[src/rtl/i2c_pkg.sv]
// Shared FSM state type and bus constants for the I2C target front-end.
package i2c_pkg;

    localparam int   I2C_BITS_PER_BYTE = 8;
    localparam logic RW_WRITE          = 1'b0;

    typedef enum logic [2:0] {
        IDLE,
        ADDR,
        ADDR_ACK,
        DATA,
        DATA_ACK,
        IGNORE
    } state_t;

endpackage

[src/rtl/i2c_sync_edge.sv]
// Multi-flop synchronizer for one raw bus pin plus a previous-sample flop,
// giving the synchronized level and single-cycle rise/fall strobes.
module i2c_sync_edge #(
    parameter int STAGES = 2
) (
    input  logic clk,
    input  logic reset,
    input  logic din,
    output logic level,
    output logic rise,
    output logic fall
);

    logic [STAGES-1:0] chain;
    logic              prev;

    always_ff @(posedge clk) begin
        // NOTE: non-blocking assignments make every flop capture its pre-edge input, forming a true shift chain.
        if (reset) begin
            // NOTE: reset to 1 (idle bus level) so leaving reset never fakes an edge, START or STOP.
            chain <= '1;
            prev  <= 1'b1;
        end else begin
            chain <= {chain[STAGES-2:0], din};
            prev  <= chain[STAGES-1];
        end
    end

    assign level = chain[STAGES-1];
    assign rise  = level & ~prev;
    assign fall  = ~level & prev;

endmodule

[src/rtl/i2c_target_frontend.sv]
// Bit-level I2C write-only target: START/STOP detection, bit shifting into an
// external byte_receiver, 7-bit address match and ACK generation.
module i2c_target_frontend
    import i2c_pkg::*;
#(
    parameter int         SYNC_STAGES = 2,
    parameter logic [6:0] TARGET_ADDR = 7'h2A
) (
    input  logic       clk,
    input  logic       reset,
    input  logic       scl_in,
    input  logic       sda_in,
    input  logic [7:0] rx_byte,
    output logic       shift_en,
    output logic       shift_bit,
    output logic       sda_oe,
    output logic       addr_match,
    output logic       byte_valid,
    output logic       start_det,
    output logic       stop_det,
    output logic       busy
);

    localparam logic [3:0] BIT_FULL = 4'(I2C_BITS_PER_BYTE);

    logic scl_s, scl_rise, scl_fall;
    logic sda_s, sda_rise, sda_fall;

    i2c_sync_edge #(.STAGES(SYNC_STAGES)) u_scl_sync (
        .clk   (clk),
        .reset (reset),
        .din   (scl_in),
        .level (scl_s),
        .rise  (scl_rise),
        .fall  (scl_fall)
    );

    i2c_sync_edge #(.STAGES(SYNC_STAGES)) u_sda_sync (
        .clk   (clk),
        .reset (reset),
        .din   (sda_in),
        .level (sda_s),
        .rise  (sda_rise),
        .fall  (sda_fall)
    );

    // scl_s & ~scl_rise is exactly "SCL high now and on the previous sample".
    logic start_ev, stop_ev;
    assign start_ev = sda_fall & scl_s & ~scl_rise;
    assign stop_ev  = sda_rise & scl_s & ~scl_rise;

    state_t     state, state_n;
    logic [3:0] bit_cnt, bit_cnt_n;
    logic       sda_oe_n, busy_n;

    always_ff @(posedge clk) begin
        if (reset) begin
            state   <= IDLE;
            bit_cnt <= '0;
            sda_oe  <= 1'b0;
            busy    <= 1'b0;
        end else begin
            state   <= state_n;
            bit_cnt <= bit_cnt_n;
            sda_oe  <= sda_oe_n;
            busy    <= busy_n;
        end
    end

    always_comb begin
        // NOTE: every variable gets a default first so no path leaves one unassigned and infers a latch.
        state_n    = state;
        bit_cnt_n  = bit_cnt;
        sda_oe_n   = sda_oe;
        busy_n     = busy;
        shift_en   = 1'b0;
        shift_bit  = 1'b0;
        addr_match = 1'b0;
        byte_valid = 1'b0;
        start_det  = 1'b0;
        stop_det   = 1'b0;

        // Strobes are gated during reset so every output reads 0 while it is held.
        if (!reset) begin
            if (start_ev) begin
                state_n   = ADDR;
                bit_cnt_n = '0;
                sda_oe_n  = 1'b0;
                busy_n    = 1'b1;
                start_det = 1'b1;
            end else if (stop_ev) begin
                state_n  = IDLE;
                sda_oe_n = 1'b0;
                busy_n   = 1'b0;
                stop_det = 1'b1;
            end else begin
                unique case (state)
                    ADDR, DATA: begin
                        if (scl_rise && bit_cnt < BIT_FULL) begin
                            shift_en  = 1'b1;
                            shift_bit = sda_s;
                            bit_cnt_n = bit_cnt + 4'd1;
                        end else if (scl_fall && bit_cnt == BIT_FULL) begin
                            if (state == DATA) begin
                                byte_valid = 1'b1;
                                sda_oe_n   = 1'b1;
                                state_n    = DATA_ACK;
                            end else if (rx_byte[7:1] == TARGET_ADDR && rx_byte[0] == RW_WRITE) begin
                                addr_match = 1'b1;
                                sda_oe_n   = 1'b1;
                                state_n    = ADDR_ACK;
                            end else begin
                                state_n = IGNORE;
                            end
                        end
                    end
                    ADDR_ACK, DATA_ACK: begin
                        if (scl_fall) begin
                            sda_oe_n  = 1'b0;
                            bit_cnt_n = '0;
                            state_n   = DATA;
                        end
                    end
                    default: ;
                endcase
            end
        end
    end

endmodule

[config.mk]
export PLATFORM = ihp-sg13g2
export DESIGN_NAME = i2c_target_frontend
export DESIGN_NICKNAME = d
export VERILOG_FILES = /design/src/rtl/i2c_pkg.sv /design/src/rtl/i2c_sync_edge.sv /design/src/rtl/i2c_target_frontend.sv
export SDC_FILE = /design/constraint.sdc
export NUM_CORES = 1
export LEC_CHECK = 0
export BUFFER_PORTS_ARGS = -buffer_cell sg13g2_buf_2
export CAP_MARGIN = 20
export CORE_MARGIN = 20
export CORE_UTILIZATION = 25
export CTS_BUF_LIST = sg13g2_buf_8
export CTS_CLUSTER_SIZE = 8
export DETAILED_ROUTE_END_ITERATION = 8
export GPL_TIMING_DRIVEN = 1
export MAX_ROUTING_LAYER = Metal4
export SLEW_MARGIN = 20
export SYNTH_ARGS = -nofsm -noshare
export SYNTH_HDL_FRONTEND = slang
export SYNTH_SLANG_ARGS = --single-unit
[constraint.sdc]
create_clock -name clk -period 2 [get_ports clk]
set_input_delay 0.1 -clock clk [delete_from_list [all_inputs] [get_ports clk]]
set_output_delay 0.1 -clock clk [all_outputs]
set_load 0.05 [all_outputs]
==> impl_metrics.ini, run 1 <==
[critical_path]
crit_path_max_fanout = 5
timing.rr.end = bit_cnt[2]
crit_start = u_scl_sync.prev
critPathCapture = addr_match
worstRegToRegCells = 4
cp-start-kind = flip-flop
timing.rr.start = state[1]
critPathKind = flip-flop to primary output
endpoint_kind = primary output
cp_data_required_time_ns = 1.90
worstPathArrival_ns = 1.07
reg2reg_slack_ns = 0.89

[detailed_routing]
metal2_length_um = 1420
drt_iter0_markers = 25
route.antenna.remaining_nets = 0
avgRoutedWirePerCell_um = 21.3
wl_metal4_um = 42
viasPerCell = 5.25
vias = 651
firstDrtPassIters = 4
drc = 0
totalWireLength_um = 2640
metal3_length_um = 1180

[die]
die-area_um2 = 13300
initial_core_util_pct = 26.2
die_h_um = 115
ios = 20
coreArea_um2 = 5380
rows = 19
fp.dieW_um = 115
taps = 0

[clock_tree]
cts_setup_buffers = 0
cts_hold_buffers = 0
cts_tree = done
cts_sinks = 15
ctsLongestPathBuffers = 2
htree_levels = 2
ctsResizeCount = 0
path_clk_slew_ns = 0.02
numCtsBuffers = 5
insertion_delay_ns = 0.14
clockRootBuffer = buf_8

[yosys]
syn_inst = 86
syn_area_per_cell_um2 = 16.4
ys_seq_area_share_pct = 52.1
syn_area_um2 = 1410
netlist-cell-type-count = 26
yosys_register_bits = 15
yosysWarnings = 1

[run]
maxCapViolCount = 0

[timing]
worst_pin_slew_ns = 0.253
drv_fanout = 0
hold_viol_final = 0
finalCriticalPeriod_ns = 1.17
grt_setup_unrepaired = false
drv_slew = 0
maxSlewHeadroom_pct = 89.9
setup_viol = 0
fin_tns_setup_ns = 0
finClkSkew_ns = 0.000834
finalCritPeriodShare_pct = 58.4
max_freq_mhz = 857

[layout]
multi_input_area_um2 = 631
area_growth_pct = 27.1
register_area_um2 = 735
antennaDiodeCount = 0
design_area_um2 = 1790
fin_cells = 124
fill_cells = 371
drive_gt1_share_pct = 21.0
fin_nets = 137

[pwr]
vdd_drop_max_v = 0.00282
pwr_density_cell_nw_per_um2 = 393
power.leakage_nw = 229

[grt]
grt_remaining_overflow = 0
grt_pass1_wl_um = 4050
grt_max_degree = 8
grt_usage_pct = 4.21
antenna_found_initial = 0
grt_pass1_vias = 692

[placement]
postPlaceCellArea_um2 = 1670
io_buffers = 19
gp_congestion = 0.617
dp_cells = 118

[min_path]
min_path_type = input port to flip-flop

[status]
outcome = complete, no violations
[Yosys cell counts]
master / n / area [um2]
a221oi_1: 3 / 43.5
inv_1: 3 / 16.3
and2_1: 4 / 36.3
nand3_1: 6 / 54.4
nor3_1: 1 / 9.07
nor2b_2: 2 / 25.4
o21ai_1: 3 / 27.2
nand2_1: 7 / 50.8
tiehi: 1 / 7.26
buf_1: 1 / 7.26
or2_1: 6 / 54.4
nand2b_1: 1 / 9.07
xnor2_1: 1 / 14.5
a22oi_1: 2 / 21.7
nor4_1: 1 / 10.9
a21o_1: 2 / 25.4
dfrbpq_1: 15 / 735
xor2_1: 1 / 14.5
buf_4: 1 / 14.5
nand3b_1: 1 / 12.7
a21oi_1: 6 / 54.4
nand4_1: 1 / 10.9
nor2_1: 8 / 58.1
nor2b_1: 5 / 45.4
and4_1: 1 / 14.5
and3_1: 3 / 38.1
[final cells by class]
class | count | area share (%)
sequential | 15 | 41.0
inverter | 3 | 0.910
clock buffer | 5 | 6.57
tie | 15 | 6.07
clock inverter | 1 | 0.303
timing repair buffer | 20 | 10.0
multi-input combinational | 65 | 35.2
[critical path: stages (launching register included)]
cell and delay (ns):
dfrbpq_1 0.20, nor2b_2 0.14, and4_1 0.21, and2_1 0.12, and3_1 0.11, buf_2 0.14
[cell families after synthesis]
kind of cell           after synthesis  synth area share [%]
other                                1                 0.514
buffers and inverters                5                  2.70
AO/OA/AOI/OAI                       16                  12.2
XOR/XNOR                             2                  2.06
flip-flops                          15                  52.1
AND/OR/NAND/NOR                     47                  30.5
[routing by layer]
metal | share of wire [%] | GRT usage [%]
Metal3 | 45 | 5.13
Metal2 | 54 | 7.21
Metal5 | 0 | -
Metal4 | 1.6 | 0
[report_power, final]
part,switching [mW],internal [mW]
sequential,0.00311,0.402
clock,0.0845,0.185
combinational,0.0175,0.0133
total,0.105,0.600
[state kept, by name, indices dropped and copies added, names as in the netlist]
signal,cells
bit_cnt,4
state,3
u_scl_sync.chain,2
u_sda_sync.chain,2
busy,1
sda_oe,1
u_scl_sync.prev,1
u_sda_sync.prev,1
[worst min-delay path by stage]
stage,to,cells after the start,slack [ns],startpoint
floorplan,u_scl_sync.chain[0],1,0.21,scl_in
global placement,u_scl_sync.chain[0],2,0.26,scl_in
detailed placement,u_scl_sync.chain[0],2,0.27,scl_in
CTS,u_scl_sync.chain[0],2,0.12,scl_in
global route,u_scl_sync.chain[0],2,0.13,scl_in
finish,u_scl_sync.chain[0],2,0.13,scl_in
[layout by cell type (no fill, tap or decap), types with 3 or more instances in the layout]
master | synthesis | layout
buf_2 | 0 | 19
nor2b_1 | 5 | 5
tiehi | 1 | 15
buf_8 | 0 | 5
inv_1 | 3 | 4
or2_1 | 6 | 6
nor2_1 | 8 | 8
and2_1 | 4 | 4
a221oi_1 | 3 | 3
a21oi_1 | 6 | 6
nand3_1 | 6 | 6
nand2_1 | 7 | 7
and3_1 | 3 | 3
dfrbpq_1 | 15 | 15
o21ai_1 | 3 | 3
[stage by stage]
step	worst slack (ns)	hold slack [ns]	power [mW]	util (%)
5_1_grt	0.780	0.127	0.729	33.4
4_1_cts	0.828	0.123	0.714	33.4
2_1_floorplan	1.03	0.205	0.426	-
3_3_place_gp	0.996	0.263	0.438	31.1
3_5_place_dp	0.925	0.269	0.439	31.1
6_report	0.832	0.127	0.706	33.4
No activity file was read; power rests on OpenSTA's default activity.
==> run 2: changes to the inputs <==
clock period = 1.2 ns   (was 2 ns; I/O delays follow)
==> impl_metrics.ini, run 2 (synthesis gave the netlist of run 1 again) <==
[status]
outcome = complete, no violations

[critical_path]
cp_num_cells = 5
worstPathArrival_ns = 1.06
critPathSlowestCell = and4_1
path_delay_family = simple AND/OR/NAND/NOR gates
endpoint_kind = primary output
max_stage_delay_ns = 0.22
cp_data_required_time_ns = 1.14
cp-start-kind = flip-flop
worstRegToRegCells = 4
crit_path_max_fanout = 5
crit_chain = nor2b_2 -> and4_1 -> and2_1 -> and3_1 -> buf_2
critPathKind = flip-flop to primary output
crit_buf_inv = 1

[layout]
area_growth_pct = 27.6
fin_cells = 125
final_common_cell = buf_2
fin_nets = 138
fill_cells = 373
layout_common_cells = 19 x buf_2, 15 x dfrbpq_1, 15 x tiehi
antennaDiodeCount = 0
reg_top3 = bit_cnt (4), state (3)
final_util_pct = 33.5
multi_input_area_um2 = 631
register_area_um2 = 735
drive_gt1_share_pct = 20.8
largest_reg_flops = 4
largest-register = bit_cnt

[timing]
drv_slew = 0
finalCriticalPeriod_ns = 1.12
max_freq_mhz = 892
hold_viol_final = 0
worst_pin_slew_ns = 0.207
finClkSkew_ns = 0.00116
grt_setup_unrepaired = false
setup_viol = 0
finalCritPeriodShare_pct = 93.4
fin_tns_setup_ns = 0
maxSlewHeadroom_pct = 91.7
drv_fanout = 0

[clock_tree]
cts_hold_buffers = 0
cts_tree = done
ctsResizeCount = 0
cts_setup_buffers = 0
clockRootBuffer = buf_8
numCtsBuffers = 5
path_clk_slew_ns = 0.02
ctsLongestPathBuffers = 2
htree_levels = 2
cts_sinks = 15
insertion_delay_ns = 0.14

[die]
die-area_um2 = 13300
taps = 0
coreArea_um2 = 5380
ios = 20
initial_core_util_pct = 26.2
rows = 19
die_h_um = 115
fp.dieW_um = 115

[min_path]
min_path_type = input port to flip-flop
whs_path_depth = 2

[detailed_routing]
firstDrtPassIters = 4
drt_iter0_markers = 23
drc = 0
route.antenna.remaining_nets = 0
viasPerCell = 5.33
avgRoutedWirePerCell_um = 20.2
vias = 666
totalWireLength_um = 2530

[placement]
gp_congestion = 0.615
dp_cells = 119
io_buffers = 19
post-dp-hpwl_um = 2120

[pwr]
clockPowerShare_pct = 38.2
combPwrFrac_pct = 4.3
share_seq_of_total_power_pct = 57.5
switchingPower_mw = 0.174
p_sw_share_pct = 14.8
p_int_mw = 1.00
vdd_drop_max_v = 0.00313
pwr_density_cell_nw_per_um2 = 652
power.leakage_nw = 228

[grt]
grt_max_degree = 8
grt_usage_pct = 4.03
grt_pass1_wl_um = 3950
antenna_found_initial = 0
grt_pass1_vias = 684
grt_remaining_overflow = 0

[run]
maxCapViolCount = 0
[run 2: cell count changes in the layout (fill, tap and decap cells not counted)]
cell,before,now
buf_1,1,2
[run 2: worst paths after layout]
path	slack [ns]	start	endpoint
worst max register to register	0.18	state[2]	state[1]
worst max-delay path	0.08	state[0]	addr_match
worst min register to register	0.28	u_scl_sync.chain[0]	u_scl_sync.chain[1]
worst min-delay path	0.09	sda_in	u_sda_sync.chain[0]
[run 2: per-stage QoR]
stage	setup slack [ns]	power, mW	hold slack [ns]	cell area, um2
detailed placement	0.213	0.731	0.229	1680
floorplan	0.229	0.710	0.165	1510
finish	0.0792	1.17	0.0883	1800
global route	0.00971	1.21	0.0869	1800
global placement	0.233	0.729	0.223	1680
CTS	0.0684	1.18	0.0851	1800
[run 2: final cells by class]
cell class                      instances  area share [%]
Timing Repair Buffer                   21            10.4
Clock inverter                          1           0.302
Inverter                                3           0.906
Sequential cell                        15            40.8
Tie cell                               15            6.04
Clock buffer                            5            6.55
Multi-Input combinational cell         65            35.0
[run 2: per-layer routing]
| metal | part of all wire (%) | wire [um] | track usage [%] |
|---|---|---|---|
| Metal2 | 51 | 1290 | 6.73 |
| Metal3 | 48 | 1210 | 5.05 |
| Metal4 | 0.71 | 18 | 0 |
| Metal5 | 0 | 0 | - |
[run 2: worst register-to-register path, delay by kind of cell (launching register included)]
| kind | cells | stage delay, ns |
|---|---|---|
| flip-flops | 1 | 0.22 |
| AND/OR/NAND/NOR | 1 | 0.21 |
| XOR/XNOR | 1 | 0.17 |
| buffers and inverters | 1 | 0.14 |
| AO/OA/AOI/OAI | 1 | 0.13 |
[run 2: power groups by stage]
stage	logic [mW]	clock network, mW	registers (mW)
3_5_place_dp	0.0504	0	0.680
6_report	0.0503	0.449	0.676
5_1_grt	0.0564	0.478	0.676
4_1_cts	0.0504	0.459	0.676
3_3_place_gp	0.0494	0	0.680
2_1_floorplan	0.0287	0	0.682
==> run 3: changes to the inputs <==
RECOVER_POWER = 50   (was default)
SETUP_SLACK_MARGIN = 0.1   (was default)
==> impl_metrics.ini, run 3 (synthesis gave the netlist of run 1 again) <==
[status]
outcome = complete, no violations

[pwr]
p_sw_share_pct = 14.9
power.leakage_nw = 225
pwr_density_cell_nw_per_um2 = 631
share_seq_of_total_power_pct = 57.5
clockPowerShare_pct = 38.2
switchingPower_mw = 0.175
p_int_mw = 1.00
vdd_drop_max_v = 0.00281
combPwrFrac_pct = 4.2

[layout]
reg_top3 = bit_cnt (4), state (3)
antennaDiodeCount = 0
drive_gt1_share_pct = 19.1
largest_reg_flops = 4
area_growth_pct = 32.0
largest-register = bit_cnt
fin_nets = 144
multi_input_area_um2 = 633
register_area_um2 = 738
final_common_cell = tiehi
fill_cells = 369
layout_common_cells = 15 x tiehi, 13 x dfrbpq_1, 13 x buf_2

[detailed_routing]
totalWireLength_um = 2590
vias = 691
route.antenna.remaining_nets = 0
viasPerCell = 5.27
avgRoutedWirePerCell_um = 19.8
firstDrtPassIters = 4
drt_iter0_markers = 41
drc = 0

[placement]
io_buffers = 19
post-dp-hpwl_um = 2120
gp_congestion = 0.615

[clock_tree]
ctsLongestPathBuffers = 2
clockRootBuffer = buf_8
cts_tree = done
insertion_delay_ns = 0.14
htree_levels = 2
path_clk_slew_ns = 0.02
numCtsBuffers = 5
cts_sinks = 15
cts_hold_buffers = 0

[critical_path]
cp_data_required_time_ns = 1.14
critPathSlowestCell = and4_2
endpoint_kind = primary output
cp-start-kind = flip-flop
max_stage_delay_ns = 0.21
critPathKind = flip-flop to primary output
crit_path_max_fanout = 4
path_delay_family = simple AND/OR/NAND/NOR gates
worstPathArrival_ns = 1.00
crit_chain = nor2b_1 -> and4_2 -> and2_1 -> and3_1 -> buf_8
crit_buf_inv = 1

[grt]
grt_pass1_wl_um = 3950
grt_usage_pct = 4.03
antenna_found_initial = 0
grt_pass1_vias = 684
grt_remaining_overflow = 0
grt_max_degree = 8

[timing]
grt_setup_unrepaired = false
fin_tns_setup_ns = 0
finClkSkew_ns = 0.00120
drv_fanout = 0
max_freq_mhz = 940
holdWs_ns = 0.0881
finalCritPeriodShare_pct = 88.7
worst_pin_slew_ns = 0.226
setup_viol = 0
drv_slew = 0
hold_viol_final = 0
finalCriticalPeriod_ns = 1.06
maxSlewHeadroom_pct = 91.0

[die]
ios = 20
coreArea_um2 = 5380
fp.dieW_um = 115
die_h_um = 115
initial_core_util_pct = 26.2
rows = 19
taps = 0
die-area_um2 = 13300

[min_path]
min_path_type = input port to flip-flop

[run]
maxCapViolCount = 0
==> run 3: cell count changes in the layout (fill, tap and decap cells not counted), sizes merged <==
cell  previous run  this run
buf             26        32
==> run 3: layout make-up <==
type	instances	share of cell area [%]
clock inverter	1	0.292
sequential	15	39.6
clock buffer	5	6.33
tie	15	5.84
timing repair buffer	27	13.0
inverter	3	0.876
multi-input combinational	65	34.0
==> run 3: final timing paths <==
check	from	end	slack, ns	depth (start not counted)
worst max-delay path	bit_cnt[3]	addr_match	0.14	5
worst min register to register	u_scl_sync.chain[0]	u_scl_sync.chain[1]	0.28	1
worst min-delay path	sda_in	u_sda_sync.chain[0]	0.09	2
worst max register to register	bit_cnt[3]	state[1]	0.19	6
==> run 3: routing by layer <==
layer	GRT usage, %	wire [um]
Metal2	6.73	1330
Metal3	5.05	1240
Metal4	0	18
Metal5	-	0
==> run 3: timing repair <==
action                     4_1_cts  5_1_grt
pin swaps                        0        1
gates cloned                     0        0
setup endpoints to repair        2        2
gates resized for setup          3        3
setup buffers                    0        6
==> run 3: metrics by stage <==
step | power (mW) | utilization, % | setup WS (ns) | instance area (um2) | instances
after global routing | 1.21 | 34.6 | 0.0757 | 1860 | 131
after detailed placement | 0.731 | 31.2 | 0.213 | 1680 | 119
after global placement | 0.729 | 31.2 | 0.233 | 1680 | 119
after floorplan | 0.710 | - | 0.229 | 1510 | 100
final | 1.18 | 34.6 | 0.136 | 1860 | 131
after CTS | 1.18 | 33.7 | 0.0947 | 1810 | 125
==> run 3: power by group through the flow <==
stage | registers [mW] | logic [mW] | clock network, mW
after floorplan | 0.682 | 0.0287 | 0
after global placement | 0.680 | 0.0494 | 0
after detailed placement | 0.680 | 0.0504 | 0
after CTS | 0.676 | 0.0505 | 0.459
after global routing | 0.677 | 0.0561 | 0.478
final | 0.677 | 0.0499 | 0.450
